==> config.mk <==
export PLATFORM = asap7
export DESIGN_NAME = alu_sched
export DESIGN_NICKNAME = d
export VERILOG_FILES = /design/src/rtl/alu_sched.sv
export SDC_FILE = /design/constraint.sdc
export NUM_CORES = 1
export LEC_CHECK = 0
export BUFFER_PORTS_ARGS = -buffer_cell BUFx2_ASAP7_75t_R
export CAP_MARGIN = 10
export CORE_ASPECT_RATIO = 0.9
export CORE_MARGIN = 1
export CORE_UTILIZATION = 35
export CORNER = BC
export DETAILED_ROUTE_END_ITERATION = 7
export GPL_TIMING_DRIVEN = 0
export PLACE_DENSITY = 0.61
export SYNTH_ARGS = -nofsm -noshare
export SYNTH_HDL_FRONTEND = slang
export SYNTH_SLANG_ARGS = --single-unit
==> constraint.sdc <==
# times in ps, capacitances in fF
create_clock -name clk -period 330 [get_ports clk]
set_input_delay 66 -clock clk [delete_from_list [all_inputs] [get_ports clk]]
set_output_delay 66 -clock clk [all_outputs]
set_load 1 [all_outputs]
==> src/rtl/alu_sched.sv <==
// alu_sched: round-robin arbiter sharing one 8-bit ALU among NREQ clients.
// One op in flight; registered tagged response with backpressure.
module alu_sched #(
  parameter int NREQ = 4,
  parameter int ID_W = $clog2(NREQ)
) (
  input  logic              clk,
  input  logic              rst,
  input  logic [NREQ-1:0]   req_valid,
  input  logic [8*NREQ-1:0] req_din1,
  input  logic [8*NREQ-1:0] req_din2,
  input  logic [3*NREQ-1:0] req_op,
  output logic [NREQ-1:0]   req_ready,
  output logic              rsp_valid,
  output logic [ID_W-1:0]   rsp_id,
  output logic [7:0]        rsp_dout,
  input  logic              rsp_ready,
  output logic [15:0]       ops_done
);

  typedef enum logic [1:0] {
    IDLE,
    EXEC,
    RESP
  } state_t;

  state_t state, state_nx;

  logic [ID_W-1:0] ptr;
  logic [ID_W-1:0] ptr_nx;
  logic [ID_W-1:0] gnt_id;
  logic [ID_W-1:0] cand;
  logic [NREQ-1:0] gnt_oh;
  logic            gnt_any;
  int              idx;

  logic [7:0]      sel_a, sel_b;
  logic [2:0]      sel_op;

  logic [ID_W-1:0] lat_id;
  logic [7:0]      lat_a, lat_b;
  logic [2:0]      lat_op;
  logic [7:0]      alu_y;

  logic            accept;
  logic            load_rsp;
  logic            rsp_fire;

  // first valid requester at or above ptr, wrapping
  always_comb begin
    gnt_any = 1'b0;
    gnt_id  = '0;
    gnt_oh  = '0;
    idx     = 0;
    cand    = '0;
    for (int k = 0; k < NREQ; k++) begin
      idx = int'(ptr) + k;
      if (idx >= NREQ) idx = idx - NREQ;
      cand = ID_W'(idx);
      if (!gnt_any && req_valid[cand]) begin
        gnt_any      = 1'b1;
        gnt_id       = cand;
        gnt_oh[cand] = 1'b1;
      end
    end
  end

  // operand mux for the granted requester
  always_comb begin
    sel_a  = '0;
    sel_b  = '0;
    sel_op = '0;
    for (int i = 0; i < NREQ; i++) begin
      if (gnt_oh[i]) begin
        sel_a  = req_din1[8*i +: 8];
        sel_b  = req_din2[8*i +: 8];
        sel_op = req_op[3*i +: 3];
      end
    end
  end

  // pointer moves just past the winner
  always_comb begin
    if (int'(gnt_id) == NREQ - 1) ptr_nx = '0;
    else ptr_nx = gnt_id + 1'b1;
  end

  // next-state and handshake decode
  always_comb begin
    state_nx  = state;
    accept    = 1'b0;
    load_rsp  = 1'b0;
    rsp_fire  = 1'b0;
    req_ready = '0;
    unique case (state)
      IDLE: begin
        if (gnt_any && !rst) begin
          req_ready = gnt_oh;
          accept    = 1'b1;
          state_nx  = EXEC;
        end
      end
      EXEC: begin
        load_rsp = 1'b1;
        state_nx = RESP;
      end
      RESP: begin
        if (rsp_ready) begin
          rsp_fire = 1'b1;
          state_nx = IDLE;
        end
      end
      default: state_nx = IDLE;
    endcase
  end

  // ALU on the latched operands
  always_comb begin
    alu_y = '0;
    unique case (lat_op)
      3'b000: alu_y = ~lat_a;
      3'b001: alu_y = lat_a | lat_b;
      3'b010: alu_y = lat_a ^ lat_b;
      3'b011: alu_y = lat_a & lat_b;
      3'b100: alu_y = {4'h0, lat_a[3:0]} * {4'h0, lat_b[3:0]};
      3'b101: alu_y = lat_a + lat_b;
      3'b110: alu_y = lat_a - lat_b;
      default: alu_y = 8'h00;
    endcase
  end

  // FSM state register
  always_ff @(posedge clk or posedge rst) begin
    if (rst) state <= IDLE;
    else state <= state_nx;
  end

  // request latch and arbitration pointer
  always_ff @(posedge clk or posedge rst) begin
    if (rst) begin
      ptr    <= '0;
      lat_id <= '0;
      lat_a  <= '0;
      lat_b  <= '0;
      lat_op <= '0;
    end else if (accept) begin
      ptr    <= ptr_nx;
      lat_id <= gnt_id;
      lat_a  <= sel_a;
      lat_b  <= sel_b;
      lat_op <= sel_op;
    end
  end

  // registered response channel and completion counter
  always_ff @(posedge clk or posedge rst) begin
    if (rst) begin
      rsp_valid <= 1'b0;
      rsp_id    <= '0;
      rsp_dout  <= '0;
      ops_done  <= '0;
    end else begin
      if (load_rsp) begin
        rsp_valid <= 1'b1;
        rsp_id    <= lat_id;
        rsp_dout  <= alu_y;
      end else if (rsp_fire) begin
        rsp_valid <= 1'b0;
        ops_done  <= ops_done + 16'd1;
      end
    end
  end

endmodule

Word-level counts from Yosys, hierarchy flattened --
Index checks and enable logic that the tools add are counted.
Cells by class: order comparisons 12, reductions and logical operators 17, $add $sub $neg 11, bitwise gates (word level) 8, muxes and demuxes 58, div/mod/pow operators 0, shifts and indexed selects 0, multiply operators 1, equality and inequality tests 11
Operator list (number):
- two-way mux 8 bit | 8
- one-hot mux 8 bit (7 select lines) | 1
- two-way mux 4 bit | 6
- two-way mux 2 bit | 11
- two-way mux 1 bit | 19
- adder 16 x 1 -> 16 bit, second input constant | 1
- < comparator 2 x 3 -> 1 bit, second input constant | 4
- two-way mux 3 bit | 4
- OR 4 bit | 3
- == test 3 bit, second input constant | 3
- >= comparator 3 bit, second input constant | 3
- adder 8 bit | 1
- AND 8 bit | 1
- binary-select mux 1 bit (select 2 bit) | 4
- demux 1 bit (select 2 bit) | 4
- >= comparator 2 x 1 -> 1 bit, second input constant | 4
- logical AND 1 bit | 8
- multiplier 4 x 4 -> 8 bit | 1
- NOT 8 bit | 1
- OR 8 bit | 1
- subtractor 2 x 1 -> 2 bit, second input constant | 4
- subtractor 8 bit | 1
- bitwise XOR 8 bit | 1
- adder 2 x 2 -> 3 bit, second input constant | 2
- other kinds (15) | 22
Storage, ports and cells: memory bits (writable) 0, logic and storage cells 128, bits in registers 52, output and inout port bits 31, input bits 83, bits in latches 0, memory bits (read-only) 0, memories 0

Logic depth before layout (Yosys ltp) --
Gate-level depths: netlist of the first run.
depth in word-level cells 18, depth in mapped cells 12, gate-level depth less buffers 11

Worst setup path before layout of the first run --
No wires, ideal clock.
path kind register -> register, from reg lat_b[2], to reg rsp_dout[4], path slack -16.5 ps, arrival 331.8 ps, buffers on the path 1, setup time 14.7 ps, stages on the path, launching flop included 13, clock period less this slack 346.5 ps, path through DFFASRHQNx1 > BUFx2 > OR2x2 > XOR2x2 > XNOR2x2 > FAx1 > INVx1 > FAx1 > XOR2x2 > XNOR2x2 > AO221x1 > AO21x1 > OA21x2
On the way: word-level cells in the longest chain between the ends 2, elaborated cells on any way between the ends 4
Ends and longest elaborated chain:
- from (decl) | line 41 | logic [7:0] lat_a, lat_b;
- from (signal assigned) | line 150 | lat_b <= sel_b;
- multiplier 4 x 4 -> 8 bit, or another cell as far along | line 125 | 3'b100: alu_y = {4'h0, lat_a[3:0]} * {4'h0, lat_b[3:0]};
- one-hot mux 8 bit (7 select lines) * | line 120 | unique case (lat_op)
- to (signal assigned) | line 166 | rsp_dout <= alu_y;
- to (decl) | line 16 | output logic [7:0] rsp_dout,
Every way passes the cells marked *; elsewhere a longest branch is shown, timed or not. A chain may end at the register's enable or synchronous reset.

Worst setup path in the final report of the first run --
Same ends and word-level chain as after synthesis.

==> impl_metrics.toml, run 1 <==
[run_status]
status = "completed"

[min_path]
whs_endpoint = "state[1]"
min_path_cells = 3
holdCritPathClass = "in2reg"
min_from = "rsp_ready"

[timing]
rsz0062_at_grt = "true"
tightest_slew_ps = 94.5
period_minus_slack_ps = 324
finalMaxSlewViolations = 0
max_freq_mhz = 3090
hold_ws_ps = 34.0
clock_skew_ps = 3.99
fin_ws_ps = 6.23
setup_viol = 0
finalCritPeriodShare_pct = 98.1
hold_viol_final = 0
relSlewSlack_pct = 70.5
tns_ps = 0

[clock_tree]
cts_made_buffers = 5
clockBufferDepth = 2
path_clk_slew_ps = 23
clk_latency_ps = 46
cts-root-buf = "BUFx4"
htree_levels = 2
tritoncts = "done"
cts.sink_count = 52
holdBufCountCts = 0

[setup_path]
r2r_end = "rsp_dout[4]"
crit_fanout = 7
cp.arrival_ps = 356
crit_required_ps = 362
reg2reg_slack_ps = 6
r2r_start = "lat_b[2]"
start_kind = "flop"
crit_type = "reg2reg"
r2r_cells = 12
worst_setup_path_end_kind = "flop"

[finish]
final_layout_size_suffix_gt1_share_pct = 49.9
stdcell_area_sq_um = 80.5
multi_input_area_sq_um = 39.9
num_antenna_cells = 0
nNetsFinal = 777
seq_area_sq_um = 19.7
nFillCells = 973
syn_to_final_growth_pct = 23.9

[flow_run]
maxCapViolations = 0

[global_route]
grt_pass1_wl_mm = 2.40
grt_pass1_vias = 4941
grt_overflow = 0
grt.total_usage_pct = 7.41
grt_max_degree = 54

[place]
dp_hpwl_mm = 1.25
portBuffers = 112
pre_cts_slack_ps = -32.9
place_congestion = 0.569
postPlaceCellArea_sq_um = 78.1

[synthesis]
syn_area_sq_um = 64.9
synth-seq-area-share_pct = 30.4
syn_inst = 506
avgSynthCellArea_sq_um = 0.128
ys_ff_latch = 52
yosys_warnings = 1
synth_cell_type_count = 38
synthFlopType = "DFFASRHQNx1"
synthArstFlopShare_pct = 100

[detailed_routing]
antenna_left = 0
drt-pass1-iter-count = 4
vias_per_cell = 6.86
vias = 5380
routedWlPerCell_um = 1.92
drtIter0Drc = 140
wirelength_mm = 1.51
drc_errors = 0

[floorplan]
dieWidth_um = 16.4
num_rows = 47
dieArea_sq_um = 244
start_util_pct = 35.8
die_h_um = 14.9
placeableCoreArea_sq_um = 182
ioPinCount = 114

[power_and_ir_drop]
p_total_uw = 2830
p_per_area_nw_per_um2 = 35100
peakVddDrop_v = 0.00742
total_leakage_power_uw = 0.0448
[area by class of cell]
class / count / area share [%]
Tie cell: 52 / 2.83
Clock inverter: 1 / 0.399
Timing Repair Buffer: 125 / 11.6
Tap cell: 94 / 3.41
Clock buffer: 7 / 1.01
Inverter: 66 / 3.70
Multi-Input combinational cell: 355 / 49.6
Buffer: 32 / 3.01
Sequential cell: 52 / 24.5
[power by group]
part           total [uW]  switching (uW)  internal (uW)
Clock                 145            81.4           64.0
Combinational        2190             962           1230
Sequential            488            94.9            393
[logic make-up after synthesis]
logic type / synth area share [%]
flip-flops: 30.4
adder cells (fa/ha/maj): 3.59
AO/OA/AOI/OAI: 29.8
AND/OR/NAND/NOR: 18.4
other: 0.0674
buffers and inverters: 8.11
XOR/XNOR: 9.68
[stage by stage]
step	utilization (%)	instances
final	44.3	784
after global routing	44.3	784
after detailed placement	43.0	763
after floorplan	-	557
after global placement	43.0	763
after CTS	43.8	773
[layout by cell type (no fill, tap or decap), types with 2 or more instances in the layout]
cell type,instances
AO222x2,19
OR2x2,11
OR3x4,4
BUFx2,143
AND2x2,36
OR3x1,17
DFFASRHQNx1,52
OAI22x1,3
AOI22x1,3
AND5x1,4
NOR2x1,17
AO221x1,6
INVx1,64
AND4x1,2
OA21x2,36
FAx1,5
OAI21x1,10
BUFx3,14
XNOR2x2,33
OR4x2,4
INVx4,2
AOI21x1,6
OR4x1,7
MAJx2,10
NAND2x1,12
BUFx4,5
AND3x1,14
AO22x1,3
XOR2x2,4
OA211x2,13
XNOR2x1,2
AO21x1,65
AO32x1,2
TIEHIx1,52
OR3x2,2
[Yosys cell counts, drive strengths merged, types with 12 or more instances]
cell type,count,area share (%)
AND3,14,1.9
BUF,32,3.6
OA211,13,2.3
XNOR2,35,8.7
INV,66,4.5
AND2,36,4.9
AO222,19,5.1
OR3,23,3.4
OA21,36,5.7
NOR2,17,2.3
DFFASRHQN,52,30
NAND2,12,1.6
AO21,65,8.8
[worst max-delay path by stage]
stage	slack (ps)	start	endpoint
after floorplan	-10	lat_b[2]	rsp_dout[4]
after global placement	-27	lat_b[2]	rsp_dout[4]
after detailed placement	-33	lat_b[2]	rsp_dout[4]
after CTS	-5	lat_b[2]	rsp_dout[4]
after global routing	-4	lat_b[2]	rsp_dout[4]
final	6	lat_b[2]	rsp_dout[4]
[worst max-delay path, stage by stage, from the launching register on]
cell,delay (ps)
DFFASRHQNx1,49
BUFx6f,18
OR2x2,19
XOR2x2,25
XNOR2x2,27
FAx1,36
INVx1,14
FAx1,23
XOR2x2,30
XNOR2x2,21
AO221x1,18
AO21x1,12
OA21x2,16
[registers in the layout, indices dropped and copies added (netlist names)]
register / cells
lat_id: 2
ptr: 2
lat_a: 8
ops_done: 16
lat_op: 3
rsp_id: 2
lat_b: 8
state: 2
rsp_dout: 8
rsp_valid: 1
[routing by layer]
metal  vias up  global-route usage, %  wire length [um]
M1        2078                      -                 -
M4          33                   3.77               189
M7           -                      0                 0
M3         324                   13.6               683
M5           0                   1.40                27
M2        2945                   17.7               608
M6           0                      0                 0
[repair_timing]
action	in CTS	in global routing
pin swaps	2	3
gates resized for setup	3	2
setup buffers	2	11
endpoints found under the setup margin	9	5
Note: power is estimated with default switching activity, not from simulation.
==> inputs of run 2 (changes only) <==
--- a/config.mk
+++ b/config.mk
@@ -7,7 +7,6 @@
 export LEC_CHECK = 0
 export BUFFER_PORTS_ARGS = -buffer_cell BUFx2_ASAP7_75t_R
 export CAP_MARGIN = 10
-export CORE_ASPECT_RATIO = 0.9
 export CORE_MARGIN = 1
 export CORE_UTILIZATION = 35
 export CORNER = BC
==> run 2 against run 1 <==
Flip-flop and latch count stayed put. Fmax is 0.55% lower. Clock power hardly changed. Total power is 0.92% lower. Worst hold slack worse by 3.0 ps. Via count is 2.6% lower. Global-route usage hardly changed. Highest routed layer unchanged.
==> impl_metrics.toml, run 2 (synthesis results as in run 1) <==
[clock_tree]
cts-root-buf = "BUFx4"
holdBufCountCts = 0
path_clk_slew_ps = 23
tritoncts = "done"
clk_latency_ps = 45
cts_made_buffers = 5
htree_levels = 2
clockBufferDepth = 2
cts.sink_count = 52

[timing]
tns_ps = 0
setup_viol = 0
finalMaxSlewViolations = 0
rsz0062_at_grt = "true"
max_freq_mhz = 3070
period_minus_slack_ps = 326
hold_viol_final = 0
tightest_slew_ps = 100
finalCritPeriodShare_pct = 98.7
relSlewSlack_pct = 68.7
clock_skew_ps = 3.41

[finish]
layout.cells.non_filler = 784
final_cell_mix = "BUFx2, AO21x1, INVx1, DFFASRHQNx1, TIEHIx1"
largest_register_ffs = 16
nFillCells = 975
nNetsFinal = 771
syn_to_final_growth_pct = 23.4
layout_commonest_cell = "BUFx2"
multi_input_area_sq_um = 39.9
num_antenna_cells = 0
largest-register = "ops_done"
seq_area_sq_um = 19.7
final_layout_size_suffix_gt1_share_pct = 49.4

[global_route]
grt_pass1_wl_mm = 2.41
grt_overflow = 0
grt.total_usage_pct = 7.43
grt_max_degree = 54
grt_pass1_vias = 4919

[setup_path]
critPathCapture = "rsp_dout[4]"
start_kind = "flop"
worstPathCellList = "BUFx6f > OR2x2 > XOR2x2 > XNOR2x2 > FAx1 > INVx1 > FAx1 > XOR2x2 > XNOR2x2 > AO221x1 > AO21x1 > OA21x2"
crit_required_ps = 363
r2r_start = "lat_b[2]"
reg2reg_slack_ps = 4
slowest_delay_ps = 49
worst_setup_path_end_kind = "flop"
crit_start = "lat_b[2]"
slowest_stage = "DFFASRHQNx1"
cp.arrival_ps = 359
r2r_end = "rsp_dout[4]"
critPathTopFamily = "XOR/XNOR gates"
worst-path-buf-inv = 2
crit_type = "reg2reg"
r2r_cells = 12
crit_fanout = 10
crit_cells = 12

[flow_run]
maxCapViolations = 0

[floorplan]
start_util_pct = 35.5
dieArea_sq_um = 244
ioPinCount = 114
placeableCoreArea_sq_um = 183
dieWidth_um = 15.6
die_h_um = 15.6
num_rows = 50

[run_status]
status = "completed"

[detailed_routing]
antenna_left = 0
vias = 5238
drtIter0Drc = 164
drt-pass1-iter-count = 4
wirelength_mm = 1.49
routedWlPerCell_um = 1.90
vias_per_cell = 6.68
drc_errors = 0

[power_and_ir_drop]
peakVddDrop_v = 0.00675
p_per_area_nw_per_um2 = 35000
total_leakage_power_uw = 0.0444

[place]
portBuffers = 112
dp.cells = 769
dp_hpwl_mm = 1.23
place_congestion = 0.570

[min_path]
holdCritPathClass = "in2async"
-- run 2: worst min-delay path by stage --
stage / from / end / slack, ps
final: rst / ops_done[5] / 31
after global routing: rst / ops_done[5] / 29
after CTS: rsp_ready / state[1] / 34
after detailed placement: ops_done[15] / ops_done[15] / 40
after global placement: ops_done[15] / ops_done[15] / 39
after floorplan: rsp_dout[1] / rsp_dout[1] / 38
-- run 2: layer usage --
metal / vias to the layer above / share of wire (%) / track usage (%) / routed length [um]
M2: 2813 / 39 / 16.9 / 576
M5: 0 / 2.1 / 1.69 / 31
M7: - / 0 / 0 / 0
M1: 2066 / - / - / -
M6: 0 / 0 / 0 / 0
M4: 36 / 13 / 3.62 / 187
M3: 323 / 47 / 14.2 / 696
-- run 2: worst register-to-register path: stages, from the launching register on --
cell and delay (ps):
DFFASRHQNx1 49, BUFx6f 20, OR2x2 22, XOR2x2 25
XNOR2x2 27, FAx1 37, INVx1 14, FAx1 23
XOR2x2 30, XNOR2x2 21, AO221x1 18, AO21x1 12
OA21x2 16
-- run 2: final cells by class --
| cell class | count | area share [%] |
|---|---|---|
| Clock inverter | 1 | 0.400 |
| Inverter | 66 | 3.71 |
| Clock buffer | 7 | 1.02 |
| Multi-Input combinational cell | 355 | 49.8 |
| Buffer | 32 | 3.00 |
| Sequential cell | 52 | 24.6 |
| Timing Repair Buffer | 119 | 11.0 |
| Tie cell | 52 | 2.84 |
| Tap cell | 100 | 3.64 |
-- run 2: stage by stage --
step / setup slack, ps / area [sq um] / util [%] / hold WS (ps) / power, uW
after global routing: -6.26 / 80.1 / 43.8 / 29.2 / 2910
after CTS: 0.00486 / 79.7 / 43.6 / 33.7 / 2790
after global placement: -28.0 / 78.3 / 42.8 / 39.2 / 2590
after floorplan: -10.3 / 67.2 / - / 38.1 / 2350
after detailed placement: -32.8 / 78.3 / 42.8 / 39.7 / 2610
final: 4.42 / 80.1 / 43.8 / 31.0 / 2800
-- run 2: where the power goes --
part / internal (uW) / switching, uW / total [uW]
clock: 64.0 / 81.7 / 146
sequential: 394 / 96.0 / 490
combinational: 1210 / 951 / 2170
-- run 2: timing repair --
item / 4_1_cts / 5_1_grt
pin swaps: 2 / 3
resized for setup: 2 / 2
setup endpoints to repair: 9 / 4
setup buffers: 3 / 4
==> inputs of run 3 (changes only) <==
--- a/config.mk
+++ b/config.mk
@@ -7,12 +7,15 @@
 export LEC_CHECK = 0
 export BUFFER_PORTS_ARGS = -buffer_cell BUFx2_ASAP7_75t_R
 export CAP_MARGIN = 10
+export CORE_ASPECT_RATIO = 0.8
 export CORE_MARGIN = 1
 export CORE_UTILIZATION = 35
 export CORNER = BC
 export DETAILED_ROUTE_END_ITERATION = 7
 export GPL_TIMING_DRIVEN = 0
 export PLACE_DENSITY = 0.61
+export RECOVER_POWER = 25
+export REMOVE_ABC_BUFFERS = 1
 export SYNTH_ARGS = -nofsm -noshare
 export SYNTH_HDL_FRONTEND = slang
 export SYNTH_SLANG_ARGS = --single-unit
==> run 3 against run 2 <==
Flip-flop and latch count unchanged. Sequential power up 0.8%. Worst hold slack worse by 7.0 ps. Largest power group unchanged. Global-route usage up 0.24 points. Total power up 0.60%.
==> impl_metrics.toml, run 3 (synthesis results as in run 1) <==
[clock_tree]
tritoncts = "done"
clk_latency_ps = 47
htree_levels = 2
cts-root-buf = "BUFx4"
clockBufferDepth = 2
cts.sink_count = 52
cts_made_buffers = 5
path_clk_slew_ps = 23

[timing]
max_freq_mhz = 3110
finalMaxSlewViolations = 0
hold_viol_final = 0
tightest_slew_ps = 116
relSlewSlack_pct = 63.9
tns_ps = 0
clock_skew_ps = 3.70
setup_viol = 0
finalCritPeriodShare_pct = 97.4
rsz0062_at_grt = "false"
hold_ws_ps = 24.0
fin_ws_ps = 8.61
period_minus_slack_ps = 321

[setup_path]
cp.arrival_ps = 356
worst_setup_path_end_kind = "flop"
r2r_start = "state[1]"
slowest_delay_ps = 61
cpMostUsedCell = "OR4x2"
start_kind = "flop"
slowest_stage = "DFFASRHQNx1"
reg2reg_slack_ps = 9
r2r_end = "ops_done[15]"
r2r_cells = 8
crit_fanout = 7
worstPathCellList = "OR3x2 > OR4x2 > OR4x2 > OR3x2 > OR4x2 > OR4x2 > NOR2x1 > XNOR2x1"
crit_required_ps = 364
crit_type = "reg2reg"

[run_status]
status = "completed"

[detailed_routing]
top_layer_used = "M5"
antenna_left = 0
drt-pass1-iter-count = 4
drtIter0Drc = 161
wl_m3_um = 646
m2_length_um = 670
routedWlPerCell_um = 2.01
drc_errors = 0
vias = 5275
route.m4.wl_um = 172
wirelength_mm = 1.53
vias_per_cell = 6.92

[finish]
layout.cells.non_filler = 762
syn_to_final_growth_pct = 22.9
num_antenna_cells = 0
largest_register_ffs = 16
final_cell_mix = "BUFx2, AO21x1, INVx1, DFFASRHQNx1, TIEHIx1"
largest-register = "ops_done"
layout_commonest_cell = "BUFx2"
final_layout_size_suffix_gt1_share_pct = 49.4
nNetsFinal = 761

[global_route]
grt_pass1_vias = 4943
grt.total_usage_pct = 7.67
grt_pass1_wl_mm = 2.44
grt_overflow = 0
grt_max_degree = 23

[power_and_ir_drop]
p_per_area_nw_per_um2 = 35300
total_leakage_power_uw = 0.0447
peakVddDrop_v = 0.0102

[floorplan]
dieArea_sq_um = 244
num_rows = 44
placeableCoreArea_sq_um = 180
start_util_pct = 36.0
ioPinCount = 114
dieWidth_um = 17.2
die_h_um = 14.2

[min_path]
holdCritPathClass = "in2async"

[place]
pre_cts_slack_ps = -159
dp.cells = 728
place_congestion = 0.549
portBuffers = 113
dp_hpwl_mm = 1.15

[flow_run]
maxCapViolations = 0
## run 3: power breakdown
part           switching (uW)  internal (uW)  leakage, uW  total [uW]
Combinational             962           1230       0.0378        2190
Sequential                101            393      0.00625         494
Clock                    89.0           44.6     0.000627         134
Total                    1150           1670       0.0447        2820
## run 3: final cells by class
| class | instances | area, sq um |
|---|---|---|
| repair buffers | 139 | 10.8 |
| flip-flops and latches | 52 | 19.7 |
| tie cells | 52 | 2.27 |
| multi-input cells | 357 | 40.4 |
| fillers | 952 | 100 |
| clock inverters | 3 | 0.525 |
| inverters | 66 | 3.02 |
| well taps | 88 | 2.57 |
| clock buffers | 5 | 0.510 |
## run 3: what timing repair did
action,4_1_cts,5_1_grt
pin swaps,3,4
setup endpoints to repair,14,6
setup buffers,17,7
cloned,2,0
hold buffers,0,0
gates resized for setup,8,3
## run 3: how the worst max path moves through the flow
stage                        end  cells past startpoint  slack (ps)     start
floorplan           req_ready[1]                      6        -112       rst
global placement    req_ready[1]                      8        -214       rst
detailed placement  req_ready[1]                      9        -159       rst
CTS                  rsp_dout[5]                     11           2  lat_b[2]
global route        ops_done[15]                      8           1  state[1]
finish              ops_done[15]                      8           9  state[1]
## run 3: metal layers
layer / vias to the layer above / track usage [%]
M4: 38 / 3.45
M1: 2050 / -
M6: 0 / 0
M7: - / 0
M5: 0 / 1.83
M2: 2898 / 19.6
M3: 289 / 12.8
## run 3: through the flow
step | area (sq um) | util [%] | total power, uW
2_1_floorplan | 64.8 | - | 2290
3_3_place_gp | 75.6 | 42.0 | 2530
3_5_place_dp | 76.1 | 42.2 | 2560
4_1_cts | 79.2 | 43.9 | 2760
5_1_grt | 79.8 | 44.3 | 2940
6_report | 79.8 | 44.3 | 2820
## run 3: critical path, delay by kind of cell (launching register included)
kind                      cells  cell delay (ps)
xor gates and xnor gates      1               16
and+or+nand+nor               7              230
DFF                           1               61
